$ cat src/rtl/mem_port_arbiter_if.sv
// Bundle of requester, response, memory and status signals for mem_port_arbiter.
// slave is the arbiter's view; master is the surrounding system (requesters + memory).
interface mem_port_arbiter_if #(
    parameter int ADDR_WIDTH = 32,
    parameter int LINE_WIDTH = 128
);
    logic [1:0]            req_valid;
    logic [1:0]            req_ready;
    logic [1:0]            req_we;
    logic [ADDR_WIDTH-1:0] req_addr0;
    logic [ADDR_WIDTH-1:0] req_addr1;
    logic [LINE_WIDTH-1:0] req_wdata0;
    logic [LINE_WIDTH-1:0] req_wdata1;

    logic [1:0]            rsp_valid;
    logic [1:0]            rsp_err;
    logic [LINE_WIDTH-1:0] rsp_rdata;

    logic                  m_rreq_valid;
    logic                  m_rreq_ready;
    logic [ADDR_WIDTH-1:0] m_raddr;
    logic                  m_rrep_valid;
    logic [LINE_WIDTH-1:0] m_rdata;

    logic                  m_wreq_valid;
    logic                  m_wreq_ready;
    logic [ADDR_WIDTH-1:0] m_waddr;
    logic [LINE_WIDTH-1:0] m_wdata;
    logic                  m_wrep_valid;

    logic                  busy;
    logic                  owner;

    modport slave (
        input  req_valid, req_we, req_addr0, req_addr1, req_wdata0, req_wdata1,
        input  m_rreq_ready, m_rrep_valid, m_rdata, m_wreq_ready, m_wrep_valid,
        output req_ready, rsp_valid, rsp_err, rsp_rdata,
        output m_rreq_valid, m_raddr, m_wreq_valid, m_waddr, m_wdata,
        output busy, owner
    );

    modport master (
        output req_valid, req_we, req_addr0, req_addr1, req_wdata0, req_wdata1,
        output m_rreq_ready, m_rrep_valid, m_rdata, m_wreq_ready, m_wrep_valid,
        input  req_ready, rsp_valid, rsp_err, rsp_rdata,
        input  m_rreq_valid, m_raddr, m_wreq_valid, m_waddr, m_wdata,
        input  busy, owner
    );
endinterface

$ cat src/rtl/mem_port_arbiter.sv
// Two-requester round-robin arbiter in front of a single-outstanding line memory port.
// One transaction at a time: grant in IDLE, request in ISSUE, reply or timeout in WAIT.
module mem_port_arbiter #(
    parameter int ADDR_WIDTH = 32,
    parameter int LINE_WIDTH = 128,
    parameter int TIMEOUT    = 255
) (
    input  logic                clk,
    input  logic                rst,
    mem_port_arbiter_if.slave   bus
);
    localparam int CNT_WIDTH = $clog2(TIMEOUT + 1);
    localparam logic [ADDR_WIDTH-1:0] ALIGN_MASK = {{(ADDR_WIDTH-4){1'b1}}, 4'h0};

    typedef enum logic [1:0] {
        IDLE  = 2'd0,
        ISSUE = 2'd1,
        WAIT  = 2'd2
    } state_t;

    state_t                r_state;
    state_t                w_next_state;
    logic                  r_ptr;
    logic                  r_owner;
    logic                  r_we;
    logic [ADDR_WIDTH-1:0] r_addr;
    logic [LINE_WIDTH-1:0] r_wdata;
    logic [CNT_WIDTH-1:0]  r_cnt;

    logic                  w_grant;
    logic                  w_grant_en;
    logic                  w_done;
    logic                  w_reply;
    logic [1:0]            w_req_ready;
    logic [1:0]            w_rsp_valid;
    logic [1:0]            w_rsp_err;
    logic [LINE_WIDTH-1:0] w_rsp_rdata;
    logic                  w_rreq_valid;
    logic                  w_wreq_valid;

    // Pointer only breaks ties; a lone requester always wins.
    assign w_grant = (&bus.req_valid) ? r_ptr : bus.req_valid[1];
    assign w_reply = r_we ? bus.m_wrep_valid : bus.m_rrep_valid;

    always_ff @(posedge clk) begin
        if (rst) r_state <= IDLE;
        else     r_state <= w_next_state;
    end

    // NOTE: every output of this block gets a default first so no path leaves one unassigned (no latches).
    always_comb begin
        w_next_state = r_state;
        w_grant_en   = 1'b0;
        w_done       = 1'b0;
        w_req_ready  = '0;
        w_rsp_valid  = '0;
        w_rsp_err    = '0;
        w_rsp_rdata  = '0;
        w_rreq_valid = 1'b0;
        w_wreq_valid = 1'b0;
        case (r_state)
            IDLE: begin
                if (|bus.req_valid) begin
                    w_grant_en           = 1'b1;
                    w_req_ready[w_grant] = 1'b1;
                    w_next_state         = ISSUE;
                end
            end
            ISSUE: begin
                w_rreq_valid = ~r_we;
                w_wreq_valid = r_we;
                if (r_we ? bus.m_wreq_ready : bus.m_rreq_ready) w_next_state = WAIT;
            end
            WAIT: begin
                if (w_reply) begin
                    w_rsp_valid[r_owner] = 1'b1;
                    if (!r_we) w_rsp_rdata = bus.m_rdata;
                    w_done       = 1'b1;
                    w_next_state = IDLE;
                end else if (r_cnt == CNT_WIDTH'(TIMEOUT)) begin
                    w_rsp_valid[r_owner] = 1'b1;
                    w_rsp_err[r_owner]   = 1'b1;
                    w_done       = 1'b1;
                    w_next_state = IDLE;
                end
            end
            default: w_next_state = IDLE;
        endcase
    end

    // NOTE: sequential state uses non-blocking assignments so every register samples pre-edge values.
    always_ff @(posedge clk) begin
        if (rst) begin
            // NOTE: the latched request is cleared too, since it drives m_raddr/m_waddr/m_wdata directly.
            r_ptr   <= 1'b0;
            r_owner <= 1'b0;
            r_we    <= 1'b0;
            r_addr  <= '0;
            r_wdata <= '0;
            r_cnt   <= '0;
        end else begin
            if (w_grant_en) begin
                r_owner <= w_grant;
                r_we    <= bus.req_we[w_grant];
                r_addr  <= w_grant ? bus.req_addr1  : bus.req_addr0;
                r_wdata <= w_grant ? bus.req_wdata1 : bus.req_wdata0;
            end
            if (w_done) r_ptr <= ~r_owner;
            r_cnt <= (r_state == WAIT) ? r_cnt + CNT_WIDTH'(1) : '0;
        end
    end

    assign bus.req_ready    = w_req_ready;
    assign bus.rsp_valid    = w_rsp_valid;
    assign bus.rsp_err      = w_rsp_err;
    assign bus.rsp_rdata    = w_rsp_rdata;
    assign bus.m_rreq_valid = w_rreq_valid;
    assign bus.m_wreq_valid = w_wreq_valid;
    assign bus.m_raddr      = r_addr & ALIGN_MASK;
    assign bus.m_waddr      = r_addr & ALIGN_MASK;
    assign bus.m_wdata      = r_wdata;
    assign bus.busy         = (r_state != IDLE);
    assign bus.owner        = r_owner;
endmodule

$ cat src/flat_wrapper.sv
// flat-port wrapper written by rule: the top's interface ports become plain ports
module mem_port_arbiter_flat 
#(
    parameter int ADDR_WIDTH = 32,
    parameter int LINE_WIDTH = 128,
    parameter int TIMEOUT    = 255
)
  (clk, rst, bus_req_valid, bus_req_we, bus_req_addr0, bus_req_addr1, bus_req_wdata0, bus_req_wdata1, bus_m_rreq_ready, bus_m_rrep_valid, bus_m_rdata, bus_m_wreq_ready, bus_m_wrep_valid, bus_req_ready, bus_rsp_valid, bus_rsp_err, bus_rsp_rdata, bus_m_rreq_valid, bus_m_raddr, bus_m_wreq_valid, bus_m_waddr, bus_m_wdata, bus_busy, bus_owner);
  mem_port_arbiter_if #(.ADDR_WIDTH(ADDR_WIDTH), .LINE_WIDTH(LINE_WIDTH)) bus_i ();
  input  logic clk;
  input  logic rst;
  input wire logic [$bits(bus_i.req_valid)-1:0] bus_req_valid;
  input wire logic [$bits(bus_i.req_we)-1:0] bus_req_we;
  input wire logic [$bits(bus_i.req_addr0)-1:0] bus_req_addr0;
  input wire logic [$bits(bus_i.req_addr1)-1:0] bus_req_addr1;
  input wire logic [$bits(bus_i.req_wdata0)-1:0] bus_req_wdata0;
  input wire logic [$bits(bus_i.req_wdata1)-1:0] bus_req_wdata1;
  input wire logic [$bits(bus_i.m_rreq_ready)-1:0] bus_m_rreq_ready;
  input wire logic [$bits(bus_i.m_rrep_valid)-1:0] bus_m_rrep_valid;
  input wire logic [$bits(bus_i.m_rdata)-1:0] bus_m_rdata;
  input wire logic [$bits(bus_i.m_wreq_ready)-1:0] bus_m_wreq_ready;
  input wire logic [$bits(bus_i.m_wrep_valid)-1:0] bus_m_wrep_valid;
  output wire logic [$bits(bus_i.req_ready)-1:0] bus_req_ready;
  output wire logic [$bits(bus_i.rsp_valid)-1:0] bus_rsp_valid;
  output wire logic [$bits(bus_i.rsp_err)-1:0] bus_rsp_err;
  output wire logic [$bits(bus_i.rsp_rdata)-1:0] bus_rsp_rdata;
  output wire logic [$bits(bus_i.m_rreq_valid)-1:0] bus_m_rreq_valid;
  output wire logic [$bits(bus_i.m_raddr)-1:0] bus_m_raddr;
  output wire logic [$bits(bus_i.m_wreq_valid)-1:0] bus_m_wreq_valid;
  output wire logic [$bits(bus_i.m_waddr)-1:0] bus_m_waddr;
  output wire logic [$bits(bus_i.m_wdata)-1:0] bus_m_wdata;
  output wire logic [$bits(bus_i.busy)-1:0] bus_busy;
  output wire logic [$bits(bus_i.owner)-1:0] bus_owner;
  assign bus_i.req_valid = bus_req_valid;
  assign bus_i.req_we = bus_req_we;
  assign bus_i.req_addr0 = bus_req_addr0;
  assign bus_i.req_addr1 = bus_req_addr1;
  assign bus_i.req_wdata0 = bus_req_wdata0;
  assign bus_i.req_wdata1 = bus_req_wdata1;
  assign bus_i.m_rreq_ready = bus_m_rreq_ready;
  assign bus_i.m_rrep_valid = bus_m_rrep_valid;
  assign bus_i.m_rdata = bus_m_rdata;
  assign bus_i.m_wreq_ready = bus_m_wreq_ready;
  assign bus_i.m_wrep_valid = bus_m_wrep_valid;
  assign bus_req_ready = bus_i.req_ready;
  assign bus_rsp_valid = bus_i.rsp_valid;
  assign bus_rsp_err = bus_i.rsp_err;
  assign bus_rsp_rdata = bus_i.rsp_rdata;
  assign bus_m_rreq_valid = bus_i.m_rreq_valid;
  assign bus_m_raddr = bus_i.m_raddr;
  assign bus_m_wreq_valid = bus_i.m_wreq_valid;
  assign bus_m_waddr = bus_i.m_waddr;
  assign bus_m_wdata = bus_i.m_wdata;
  assign bus_busy = bus_i.busy;
  assign bus_owner = bus_i.owner;
  mem_port_arbiter #(.ADDR_WIDTH(ADDR_WIDTH), .LINE_WIDTH(LINE_WIDTH), .TIMEOUT(TIMEOUT)) u_core (.clk(clk), .rst(rst), .bus(bus_i));
endmodule
$ cat config.mk
export PLATFORM = asap7
export DESIGN_NAME = mem_port_arbiter_flat
export DESIGN_NICKNAME = d
export VERILOG_FILES = /design/src/rtl/mem_port_arbiter_if.sv /design/src/rtl/mem_port_arbiter.sv /design/src/flat_wrapper.sv
export SDC_FILE = /design/constraint.sdc
export NUM_CORES = 1
export LEC_CHECK = 0
export BUFFER_PORTS_ARGS = -buffer_cell BUFx2_ASAP7_75t_R
export CAP_MARGIN = 20
export CELL_PAD_IN_SITES_DETAIL_PLACEMENT = 2
export CELL_PAD_IN_SITES_GLOBAL_PLACEMENT = 2
export CORE_AREA = 0.5 0.5 26.2 26.4
export CORNER = TC
export CTS_BUF_LIST = BUFx8_ASAP7_75t_R BUFx16f_ASAP7_75t_R
export DETAILED_ROUTE_END_ITERATION = 10
export DIE_AREA = 0 0 26.7 26.9
export PLACE_DENSITY = 0.78
export SYNTH_ARGS = -nofsm -noshare
export SYNTH_HDL_FRONTEND = slang
export SYNTH_SLANG_ARGS = --single-unit
$ cat constraint.sdc
# times in ps, capacitances in fF
create_clock -name clk -period 305 [get_ports clk]
set_input_delay 15.25 -clock clk [delete_from_list [all_inputs] [get_ports clk]]
set_output_delay 15.25 -clock clk [all_outputs]
set_load 2 [all_outputs]
==> impl_summary.log, run 1 <==
[metrics] GRT overflow: 0
[metrics] estimated wirelength of the detail-placed design: 5.13 mm
[metrics] drt via density: 6.73
[metrics] IR drop worst, VDD: 4.31 mV
[metrics] final setup slack of the worst path: -35.3 ps
[metrics] number of cells after detailed placement: 2063
[metrics] post-route worst hold slack: 5.03 ps
[metrics] LEAKAGE: 335 nW
[metrics] pin count of the biggest net entering global routing: 128
[metrics] mapped cell area: 134 um^2
[metrics] Fin Setup TNS: -3301 ps
[metrics] CP Class: reg2out
[metrics] DRT antenna net count: 0
[metrics] number of antenna cells inserted: 0
[metrics] fin. max-slew vios: 0
[metrics] crit path launch type: register
[metrics] First DRT Iteration DRCs: 278
[metrics] row count: 95
[metrics] Fmax: 2.94 GHz
[metrics] worst skew pair latency: 84 ps
[metrics] Period Utilization, post-route: 112%
[metrics] headroom to the max-slew limit: 40.8%
[metrics] synthesis-to-finish area growth: 110%
[metrics] global-route M3 utilization: 29.4%
[metrics] Max Cap Viol: 0
[metrics] pin slew with the least headroom to its limit: 189 ps
[metrics] Worst Clk Skew: 8.64 ps
[metrics] kind of path behind the tightest hold check: in2reg
[metrics] CTS clock-pin slew for the worst setup and hold paths: 15 ps
[metrics] flip-flop and latch count after synthesis: 169
[metrics] Die Height: 26.9 um
[metrics] Port Buffer Count: 771
[metrics] kind of end point of the critical path: primary output
[metrics] Yosys cell types: 20
[metrics] detailed-route DRC error count: 0
[metrics] run status: complete, but fails checks
[metrics] ratio of total power to cell area: 9020 nW/um^2
[metrics] Crit Path Max Fanout: 2
[metrics] vias post-DR: 19441
[metrics] GRT Resource Usage Total: 13.8%
[metrics] Clock Path Buffers: 2
[metrics] CTS H-tree lvls: 4
[metrics] I/O pin total: 788
[metrics] final critical-path required period: 340 ps
[metrics] die area: 718 um^2
[metrics] M4 GRT Util: 7.39%
[metrics] M2 Use GR: 22.8%
[metrics] count of mapped cells out of synthesis: 1154
[metrics] iteration count of the initial detailed-routing pass: 4
[metrics] number of cells in the finished layout apart from fillers: 2890
[metrics] count of final hold-check violations: 0
[metrics] worst endpoint required time: 290 ps
[metrics] CTS tree: built
[metrics] Starting Density: 20.3%
[metrics] post-layout net count: 3097
[metrics] number of clock sinks: 169
[metrics] Post-Route WL: 10.5 mm
[metrics] Worst Path Arrival: 325 ps
[metrics] post-layout power: 0.00254 W
[metrics] setup slack after placement: 20.7 ps
[metrics] most utilized layer in the global route result: M3
[metrics] Setup Viol. Count Final: 187
[metrics] RSZ-0062 raised after global routing: true
[metrics] overall die width: 26.7 um
[metrics] number of global-route vias before repair: 17479
[metrics] wire length per cell: 3.63 um
[metrics] global-route wire length before repair: 11.7 mm
[metrics] TritonCTS Buffers: 17
[metrics] synthesized area per cell: 0.116 um^2
[metrics] fraction of the yosys area taken by sequential cells: 36.9%
[metrics] fraction of layout instances using a drive strength above 1: 80.1%
[metrics] Clock Root Buffer: BUFx8_ASAP7_75t_R
[metrics] gp weighted congestion: 0.752
[metrics] violated checks: setup timing
[metrics] core footprint: 658 um^2
[metrics] number of warnings printed during yosys synthesis: 1
logic make-up (layout without fill, tap and decap cells):
| logic type | after synthesis | in the layout | synth area share [%] |
|---|---|---|---|
| flip-flops | 169 | 169 | 36.9 |
| XOR/XNOR | 2 | 2 | 0.240 |
| other | 1 | 8 | 0.0327 |
| buffers and inverters | 304 | 1793 | 13.0 |
| AND/OR/NAND/NOR | 291 | 293 | 19.1 |
| AO/OA/AOI/OAI | 387 | 387 | 30.8 |
layer usage:
| layer | vias to the layer above | routed length, um |
|---|---|---|
| M5 | 2 | 817 |
| M4 | 538 | 1170 |
| M3 | 1632 | 5500 |
| M1 | 6801 | - |
| M6 | 2 | 0 |
| M2 | 10466 | 2980 |
| M7 | - | 1 |
worst max-delay path: stages, from the launching register on:
cell and delay (ps):
DFFHQNx1_ASAP7_75t_R 54, OR4x2_ASAP7_75t_R 52, OR4x1_ASAP7_75t_R 44, OR4x1_ASAP7_75t_R 51, NOR2x1_ASAP7_75t_R 17, BUFx3_ASAP7_75t_R 22
cell type report:
cell class	count	area, um^2
tie	8	0.350
multi-input combinational	682	75.1
clock inverter	12	2.11
fill	4496	376
inverter	166	7.33
timing repair buffer	1595	134
clock buffer	20	5.98
tap	238	6.94
sequential	169	49.3
power breakdown:
part	total, W	internal [W]	switching, W	leakage, nW
sequential	0.000786	0.000757	0.0000292	38.0
combinational	0.000981	0.000529	0.000452	286
clock	0.000773	0.000440	0.000332	11.0
Yosys cell counts:
cell / instances / area, um^2
AND2x2_ASAP7_75t_R: 263 / 23.0
OA21x2_ASAP7_75t_R: 220 / 22.5
DFFHQNx1_ASAP7_75t_R: 169 / 49.3
INVx1_ASAP7_75t_R: 166 / 7.26
BUFx2_ASAP7_75t_R: 133 / 9.70
AO32x1_ASAP7_75t_R: 127 / 14.8
AO21x1_ASAP7_75t_R: 31 / 2.71
AND3x1_ASAP7_75t_R: 10 / 0.875
BUFx3_ASAP7_75t_R: 5 / 0.437
NAND2x1_ASAP7_75t_R: 5 / 0.437
OAI21x1_ASAP7_75t_R: 5 / 0.583
NOR2x1_ASAP7_75t_R: 4 / 0.350
OR3x1_ASAP7_75t_R: 4 / 0.350
OR4x1_ASAP7_75t_R: 4 / 0.408
OA211x2_ASAP7_75t_R: 2 / 0.233
XOR2x2_ASAP7_75t_R: 2 / 0.321
AND4x1_ASAP7_75t_R: 1 / 0.102
AOI21x1_ASAP7_75t_R: 1 / 0.117
OA221x2_ASAP7_75t_R: 1 / 0.233
TIELOx1_ASAP7_75t_R: 1 / 0.0437
path summary, 6_finish.rpt:
| check | startpoint | end | slack, ps | depth (start not counted) |
|---|---|---|---|---|
| max | u_core.r_cnt[2] | bus_rsp_err[0] | -35 | 5 |
| min | bus_req_wdata0[84] | u_core.bus.m_wdata[84] | 5 | 5 |
| max reg2reg | u_core.r_state[0] | u_core.bus.m_wdata[26] | -15 | 6 |
| min reg2reg | u_core.r_ptr | u_core.r_ptr | 74 | 2 |
placed cells by master, fill, tap and decap left out, types with 3 or more instances in the layout:
| master | n |
|---|---|
| BUFx16f_ASAP7_75t_R | 20 |
| INVx2_ASAP7_75t_R | 3 |
| AND2x2_ASAP7_75t_R | 133 |
| OA21x2_ASAP7_75t_R | 220 |
| DFFHQNx1_ASAP7_75t_R | 169 |
| NOR2x2_ASAP7_75t_R | 4 |
| OAI21x1_ASAP7_75t_R | 5 |
| BUFx8_ASAP7_75t_R | 4 |
| AO32x1_ASAP7_75t_R | 127 |
| NAND2x1_ASAP7_75t_R | 3 |
| AND3x1_ASAP7_75t_R | 10 |
| BUFx3_ASAP7_75t_R | 46 |
| BUFx12f_ASAP7_75t_R | 26 |
| AND2x4_ASAP7_75t_R | 130 |
| AO21x1_ASAP7_75t_R | 31 |
| INVx3_ASAP7_75t_R | 4 |
| OR3x1_ASAP7_75t_R | 4 |
| BUFx2_ASAP7_75t_R | 1363 |
| TIELOx1_ASAP7_75t_R | 8 |
| CKINVDCx6p67_ASAP7_75t_R | 3 |
| INVx1_ASAP7_75t_R | 163 |
| BUFx6f_ASAP7_75t_R | 153 |
| OR4x1_ASAP7_75t_R | 3 |
timing repair:
action / CTS / global route
pin swaps: 17 / 25
endpoints found under the setup margin: 134 / 213
cloned: 22 / 6
hold endpoints to repair: 159 / 119
hold buffers: 428 / 298
setup buffers: 20 / 25
resized for setup: 377 / 179
registers in the layout (all words and copies together), names as in the netlist:
| name | cells |
|---|---|
| u_core.bus.owner | 1 |
| u_core.r_ptr | 1 |
| u_core.r_state | 2 |
| u_core.r_addr | 28 |
| u_core.r_we | 1 |
| u_core.r_cnt | 8 |
| u_core.bus.m_wdata | 128 |
stage by stage:
step / cell area (um^2) / utilization [%]
floorplan: 134 / -
global placement: 190 / 28.9
global route: 281 / 42.8
detailed placement: 190 / 28.9
CTS: 248 / 37.8
finish: 281 / 42.8
No activity file was read; power rests on OpenSTA's default activity.
==> inputs of run 2 (changes only) <==
clock period = 370 ps   (was 305 ps; I/O delays follow)
==> run 2 against run 1 <==
Against the previous run: the run still ends with setup timing unresolved; non-clock buffer count fell by 171; total power fell by 21%; die area did not move; via count fell by 8.0%; combinational power fell by 27%; largest cell class unchanged; largest power group unchanged.
==> impl_summary.log, run 2 (synthesized netlist as in run 1, its figures left out) <==
[metrics] kind of path behind the tightest hold check: in2reg
[metrics] most common library cell in the layout ignoring fill and taps: BUFx2_ASAP7_75t_R
[metrics] LEAKAGE: 252 nW
[metrics] number of clock sinks: 169
[metrics] GRT overflow: 0
[metrics] Clock Root Buffer: BUFx8_ASAP7_75t_R
[metrics] worst skew pair latency: 91 ps
[metrics] wire length per cell: 3.29 um
[metrics] Port Buffer Count: 771
[metrics] Starting Density: 20.3%
[metrics] post-layout net count: 2924
[metrics] global-route wire length before repair: 10.7 mm
[metrics] iteration count of the initial detailed-routing pass: 4
[metrics] pin slew with the least headroom to its limit: 320 ps
[metrics] First DRT Iteration DRCs: 317
[metrics] CTS H-tree lvls: 4
[metrics] die area: 718 um^2
[metrics] Design Area, Final: 246 um^2
[metrics] CTS clock-pin slew for the worst setup and hold paths: 17 ps
[metrics] core footprint: 658 um^2
[metrics] TritonCTS Buffers: 17
[metrics] run status: complete, but fails checks
[metrics] Crit Path Max Fanout: 79
[metrics] most utilized layer in the global route result: M3
[metrics] Worst Path Arrival: 468 ps
[metrics] number of antenna cells inserted: 0
[metrics] fraction of layout instances using a drive strength above 1: 78.7%
[metrics] pin count of the biggest net entering global routing: 105
[metrics] CTS tree: built
[metrics] estimated wirelength of the detail-placed design: 5.10 mm
[metrics] CP Class: reg2reg
[metrics] Worst Clk Skew: 16.9 ps
[metrics] final setup slack of the worst path: -21.4 ps
[metrics] M2 Use GR: 20.7%
[metrics] violated checks: setup timing
[metrics] synthesis-to-finish area growth: 83.9%
[metrics] crit path launch type: register
[metrics] ratio of total power to cell area: 8170 nW/um^2
[metrics] vias post-DR: 17893
[metrics] M4 GRT Util: 7.20%
[metrics] Filler cells: 4447
[metrics] worst endpoint required time: 447 ps
[metrics] kind of end point of the critical path: register
[metrics] detailed-route DRC error count: 0
[metrics] number of global-route vias before repair: 16777
[metrics] drt via density: 6.59
[metrics] Period Utilization, post-route: 106%
[metrics] gp weighted congestion: 0.681
[metrics] Post-Route WL: 8.92 mm
[metrics] highest-count cells in the layout ignoring fill and taps: BUFx2_ASAP7_75t_R, AND2x2_ASAP7_75t_R, OA21x2_ASAP7_75t_R, DFFHQNx1_ASAP7_75t_R, INVx1_ASAP7_75t_R
[metrics] global-route M3 utilization: 26.9%
[metrics] overall die width: 26.7 um
[metrics] Die Height: 26.9 um
[metrics] Clock Path Buffers: 2
[metrics] number of flip-flops in the largest register: 128
[metrics] placement-stage cell area: 190 um^2
[metrics] Worst path slowest cell: DFFHQNx1_ASAP7_75t_R
[metrics] fin. max-slew vios: 0
[metrics] GRT Resource Usage Total: 12.5%
[metrics] number of cells after detailed placement: 2055
[metrics] Setup Viol. Count Final: 20
[metrics] largest stage delay on the critical path: 68 ps
[metrics] row count: 95
[metrics] DRT antenna net count: 0
[metrics] count of final hold-check violations: 0
[metrics] headroom to the max-slew limit: 0.0243%
[metrics] final critical-path required period: 391 ps
[metrics] I/O pin total: 788
[metrics] Fmax: 2.56 GHz
[metrics] IR drop worst, VDD: 3.04 mV
[metrics] number of cells in the finished layout apart from fillers: 2716
[metrics] Max Cap Viol: 0
[metrics] cell breakdown of the critical path: AND2x4 -> OA211x2 -> BUFx10 -> AND2x4 -> BUFx2 -> OA21x2 -> BUFx2
==> run 2: worst max-delay path, delay by kind of cell (launching register included) <==
family                 cells  cell delay (ps)
buffers and inverters      3               74
flip-flops                 1               68
AO/OA/AOI/OAI              2               69
AND/OR/NAND/NOR            2               95
==> run 2: final cells by class <==
type	instances	area (um^2)	share of cell area (%)
Multi-Input combinational cell	680	68.2	27.7
Tie cell	8	0.350	0.142
Clock inverter	11	2.32	0.943
Clock buffer	20	6.27	2.55
Timing Repair Buffer	1424	105	42.8
Inverter	166	7.30	2.97
Sequential cell	169	49.3	20.1
Tap cell	238	6.94	2.82
==> run 2: per-stage QoR <==
step	TNS, ps	utilization [%]	hold WS [ps]	setup WS, ps	total power (W)
floorplan	0	-	13.2	116	0.00100
global placement	0	28.8	35.2	73.4	0.00119
detailed placement	0	28.8	35.8	64.4	0.00119
CTS	0	34.8	-21.3	1.17	0.00192
global route	-10.4	37.4	-1.78	-5.51	0.00205
finish	-109	37.4	0.438	-21.4	0.00201
==> run 2: power breakdown <==
group	switching [W]	internal (W)
logic	0.000334	0.000378
clock network	0.000272	0.000379
registers	0.0000215	0.000623
==> run 2: routing by layer <==
layer / wire (um) / vias up
M1: - / 6452
M5: 738 / 0
M4: 1010 / 513
M2: 2600 / 9474
M3: 4580 / 1454
M6: 0 / 0
M7: 0 / -
==> run 2: worst paths after layout <==
check,from,to,slack (ps),cells after the start
min reg2reg,u_core.r_ptr,u_core.r_ptr,70,2
min,bus_req_wdata0[74],u_core.bus.m_wdata[74],0.4,5
max,u_core.r_state[1],u_core.bus.m_wdata[10],-21,7
max reg2reg,u_core.r_state[1],u_core.bus.m_wdata[10],-21,7
==> run 2: repair_timing <==
item | CTS | global route
hold endpoints to repair | 159 | 141
resized for setup | 4 | 26
endpoints found under the setup margin | 86 | 90
cloned | 0 | 1
hold buffers | 421 | 197
setup buffers | 3 | 8
pin swaps | 2 | 5
==> inputs of run 3 (changes only) <==
CORE_AREA = 1 1 26 26.2   (was 0.5 0.5 26.2 26.4)
DIE_AREA = 0 0 27 27.2   (was 0 0 26.7 26.9)
GPL_TIMING_DRIVEN = 0   (was default)
PLACE_DENSITY = 0.82   (was 0.78)
==> run 3 against run 2 <==
Against the previous run: the run ends with hold timing unresolved; sequential share of layout area decreased by 0.28 points; critical path depth did not move; fmax increased by 7.1%; die area increased by 2.3%; worst setup slack gained 26 ps; largest cell class unchanged.
==> impl_summary.log, run 3 (synthesized netlist as in run 1, its figures left out) <==
[metrics] vias post-DR: 18791
[metrics] Port Buffer Count: 771
[metrics] routed length on M4: 1.07 mm
[metrics] number of antenna cells inserted: 0
[metrics] Setup Viol. Count Final: 0
[metrics] most common library cell in the layout ignoring fill and taps: BUFx2_ASAP7_75t_R
[metrics] worst-case reg-to-reg path depth: 8
[metrics] worst reg2reg path endpoint: u_core.bus.m_wdata[71]
[metrics] setup slack after placement: 48.9 ps
[metrics] estimated wirelength of the detail-placed design: 6.15 mm
[metrics] share of power burned in registers: 31.3%
[metrics] row count: 93
[metrics] wl on M2: 2.96 mm
[metrics] Die Height: 27.2 um
[metrics] IR drop worst, VDD: 2.66 mV
[metrics] fin. max-slew vios: 0
[metrics] core footprint: 626 um^2
[metrics] M3 wirelength from detailed routing: 5.05 mm
[metrics] number of global-route vias before repair: 17601
[metrics] run status: complete, but fails checks
[metrics] CTS H-tree lvls: 4
[metrics] post-route worst hold slack: -5.52 ps
[metrics] number of cells in the finished layout apart from fillers: 2769
[metrics] First DRT Iteration DRCs: 232
[metrics] Post-Route WL: 9.77 mm
[metrics] GRT Resource Usage Total: 13.9%
[metrics] count of final hold-check violations: 14
[metrics] Crit Path Max Fanout: 10
[metrics] kind of path behind the tightest hold check: in2reg
[metrics] Max Cap Viol: 0
[metrics] DRT antenna net count: 0
[metrics] kind of end point of the critical path: primary output
[metrics] wire length per cell: 3.53 um
[metrics] worst skew pair latency: 97 ps
[metrics] post-layout power: 0.00206 W
[metrics] crit path launch type: register
[metrics] FF-to-FF Start: u_core.r_ptr
[metrics] Min-Delay Path Depth: 5
[metrics] combinational power share: 36.5%
[metrics] detailed-route DRC error count: 0
[metrics] Worst Clk Skew: 24.6 ps
[metrics] worst endpoint required time: 352 ps
[metrics] Clock Path Buffers: 2
[metrics] number of cells after detailed placement: 2118
[metrics] NetSw: 0.000641 W
[metrics] CP Class: reg2out
[metrics] Clock Root Buffer: BUFx8_ASAP7_75t_R
[metrics] ratio of total power to cell area: 8270 nW/um^2
[metrics] TritonCTS Buffers: 17
[metrics] Fin Setup TNS: 0 ps
[metrics] Internal Pwr Total: 0.00142 W
[metrics] LEAKAGE: 257 nW
[metrics] number of flip-flops in the largest register: 128
[metrics] highest-count cells in the layout ignoring fill and taps: BUFx2_ASAP7_75t_R, AND2x2_ASAP7_75t_R, OA21x2_ASAP7_75t_R, DFFHQNx1_ASAP7_75t_R, INVx1_ASAP7_75t_R
[metrics] multi-input gate area in the final layout: 67.2 um^2
[metrics] portion of total power attributed to the clock network: 32.2%
[metrics] die area: 734 um^2
[metrics] number of clock sinks: 169
[metrics] synthesis-to-finish area growth: 86.5%
[metrics] hold path startpoint: bus_req_wdata0[85]
[metrics] iteration count of the initial detailed-routing pass: 4
[metrics] Worst Path Arrival: 347 ps
[metrics] fraction of layout instances using a drive strength above 1: 79.6%
[metrics] Fmax: 2.74 GHz
[metrics] violated checks: hold timing
[metrics] Starting Density: 21.3%
[metrics] global-route wire length before repair: 12.0 mm
[metrics] headroom to the max-slew limit: 70.8%
[metrics] CTS tree: built
[metrics] reg-to-reg slack, setup: 33 ps
[metrics] switching power share of the total: 31.0%
[metrics] gp weighted congestion: 0.703
[metrics] worst hold endpoint: u_core.bus.m_wdata[85]
[metrics] CTS clock-pin slew for the worst setup and hold paths: 15 ps
[metrics] pin slew with the least headroom to its limit: 93.6 ps
[metrics] drt via density: 6.79
[metrics] final critical-path required period: 366 ps
[metrics] final setup slack of the worst path: 4.40 ps
[metrics] Period Utilization, post-route: 98.8%
[metrics] I/O pin total: 788
[metrics] register cell area after layout: 49.3 um^2
[metrics] pin count of the biggest net entering global routing: 17
[metrics] GRT overflow: 0
[metrics] overall die width: 27 um
[metrics] final standard cell utilization of the core: 39.8%
[metrics] Filler cells: 4326
[metrics] post-layout net count: 3028
[run 3: cell types whose count changed in the layout (fill, tap and decap cells not counted), moves of 2 or more]
cell / previous run / this run
AND2x2_ASAP7_75t_R: 245 / 262
CKINVDCx5p33_ASAP7_75t_R: 5 / 2
AND2x4_ASAP7_75t_R: 18 / 1
BUFx3_ASAP7_75t_R: 24 / 21
BUFx6f_ASAP7_75t_R: 7 / 1
BUFx2_ASAP7_75t_R: 1389 / 1505
INVx2_ASAP7_75t_R: 2 / 4
[run 3: worst max-delay path by stage]
stage / from / endpoint / slack (ps) / depth (start not counted)
after global placement: u_core.r_state[0] / u_core.bus.m_wdata[71] / 53 / 6
after floorplan: u_core.r_cnt[0] / bus_rsp_err[0] / 116 / 4
after global routing: u_core.r_state[1] / bus_rsp_rdata[43] / -8 / 7
after CTS: u_core.r_state[0] / bus_req_ready[0] / 1 / 5
final: u_core.r_state[1] / bus_rsp_rdata[41] / 4 / 7
after detailed placement: u_core.r_state[0] / u_core.bus.m_wdata[71] / 49 / 6
[run 3: worst max-delay path: stages (launching register included)]
cell and delay (ps):
DFFHQNx1_ASAP7_75t_R 67, INVx2_ASAP7_75t_R 23, NAND2x2_ASAP7_75t_R 25, NOR2x2_ASAP7_75t_R 18, BUFx4f_ASAP7_75t_R 27, BUFx2_ASAP7_75t_R 35
AND2x2_ASAP7_75t_R 26, BUFx2_ASAP7_75t_R 23
[run 3: power groups by stage]
stage / Combinational [W] / Clock (W) / Sequential, W
6_report: 0.000753 / 0.000664 / 0.000647
5_1_grt: 0.000777 / 0.000683 / 0.000648
4_1_cts: 0.000679 / 0.000664 / 0.000643
3_5_place_dp: 0.000578 / 0 / 0.000658
3_3_place_gp: 0.000572 / 0 / 0.000657
2_1_floorplan: 0.000348 / 0 / 0.000655
[run 3: metrics by stage]
stage	hold slack, ps	instance area (um^2)
after floorplan	13.2	134
after global placement	32.7	196
after detailed placement	32.8	196
after CTS	-22.5	235
after global routing	-6.73	249
final	-5.52	249
[run 3: area by class of cell]
| cell class | count | area share (%) |
|---|---|---|
| well taps | 186 | 2.17 |
| clock inverters | 10 | 0.497 |
| multi-input cells | 680 | 27.0 |
| flip-flops and latches | 169 | 19.8 |
| plain buffers | 138 | 4.13 |
| tie cells | 8 | 0.140 |
| repair buffers | 1390 | 40.7 |
| clock buffers | 22 | 2.71 |
| inverters | 166 | 2.92 |
[run 3: repair_timing]
item,in CTS,in global routing
setup buffers,2,6
hold endpoints to repair,160,136
gates resized for setup,8,11
pin swaps,0,1
cloned,0,0
endpoints found under the setup margin,122,123
hold buffers,431,180
[run 3: layer usage]
layer	part of all wire, %	GRT usage [%]
M7	0	0
M6	0	0
M5	7.1	5.88
M4	11	7.62
M3	52	30.7
M2	30	23.7
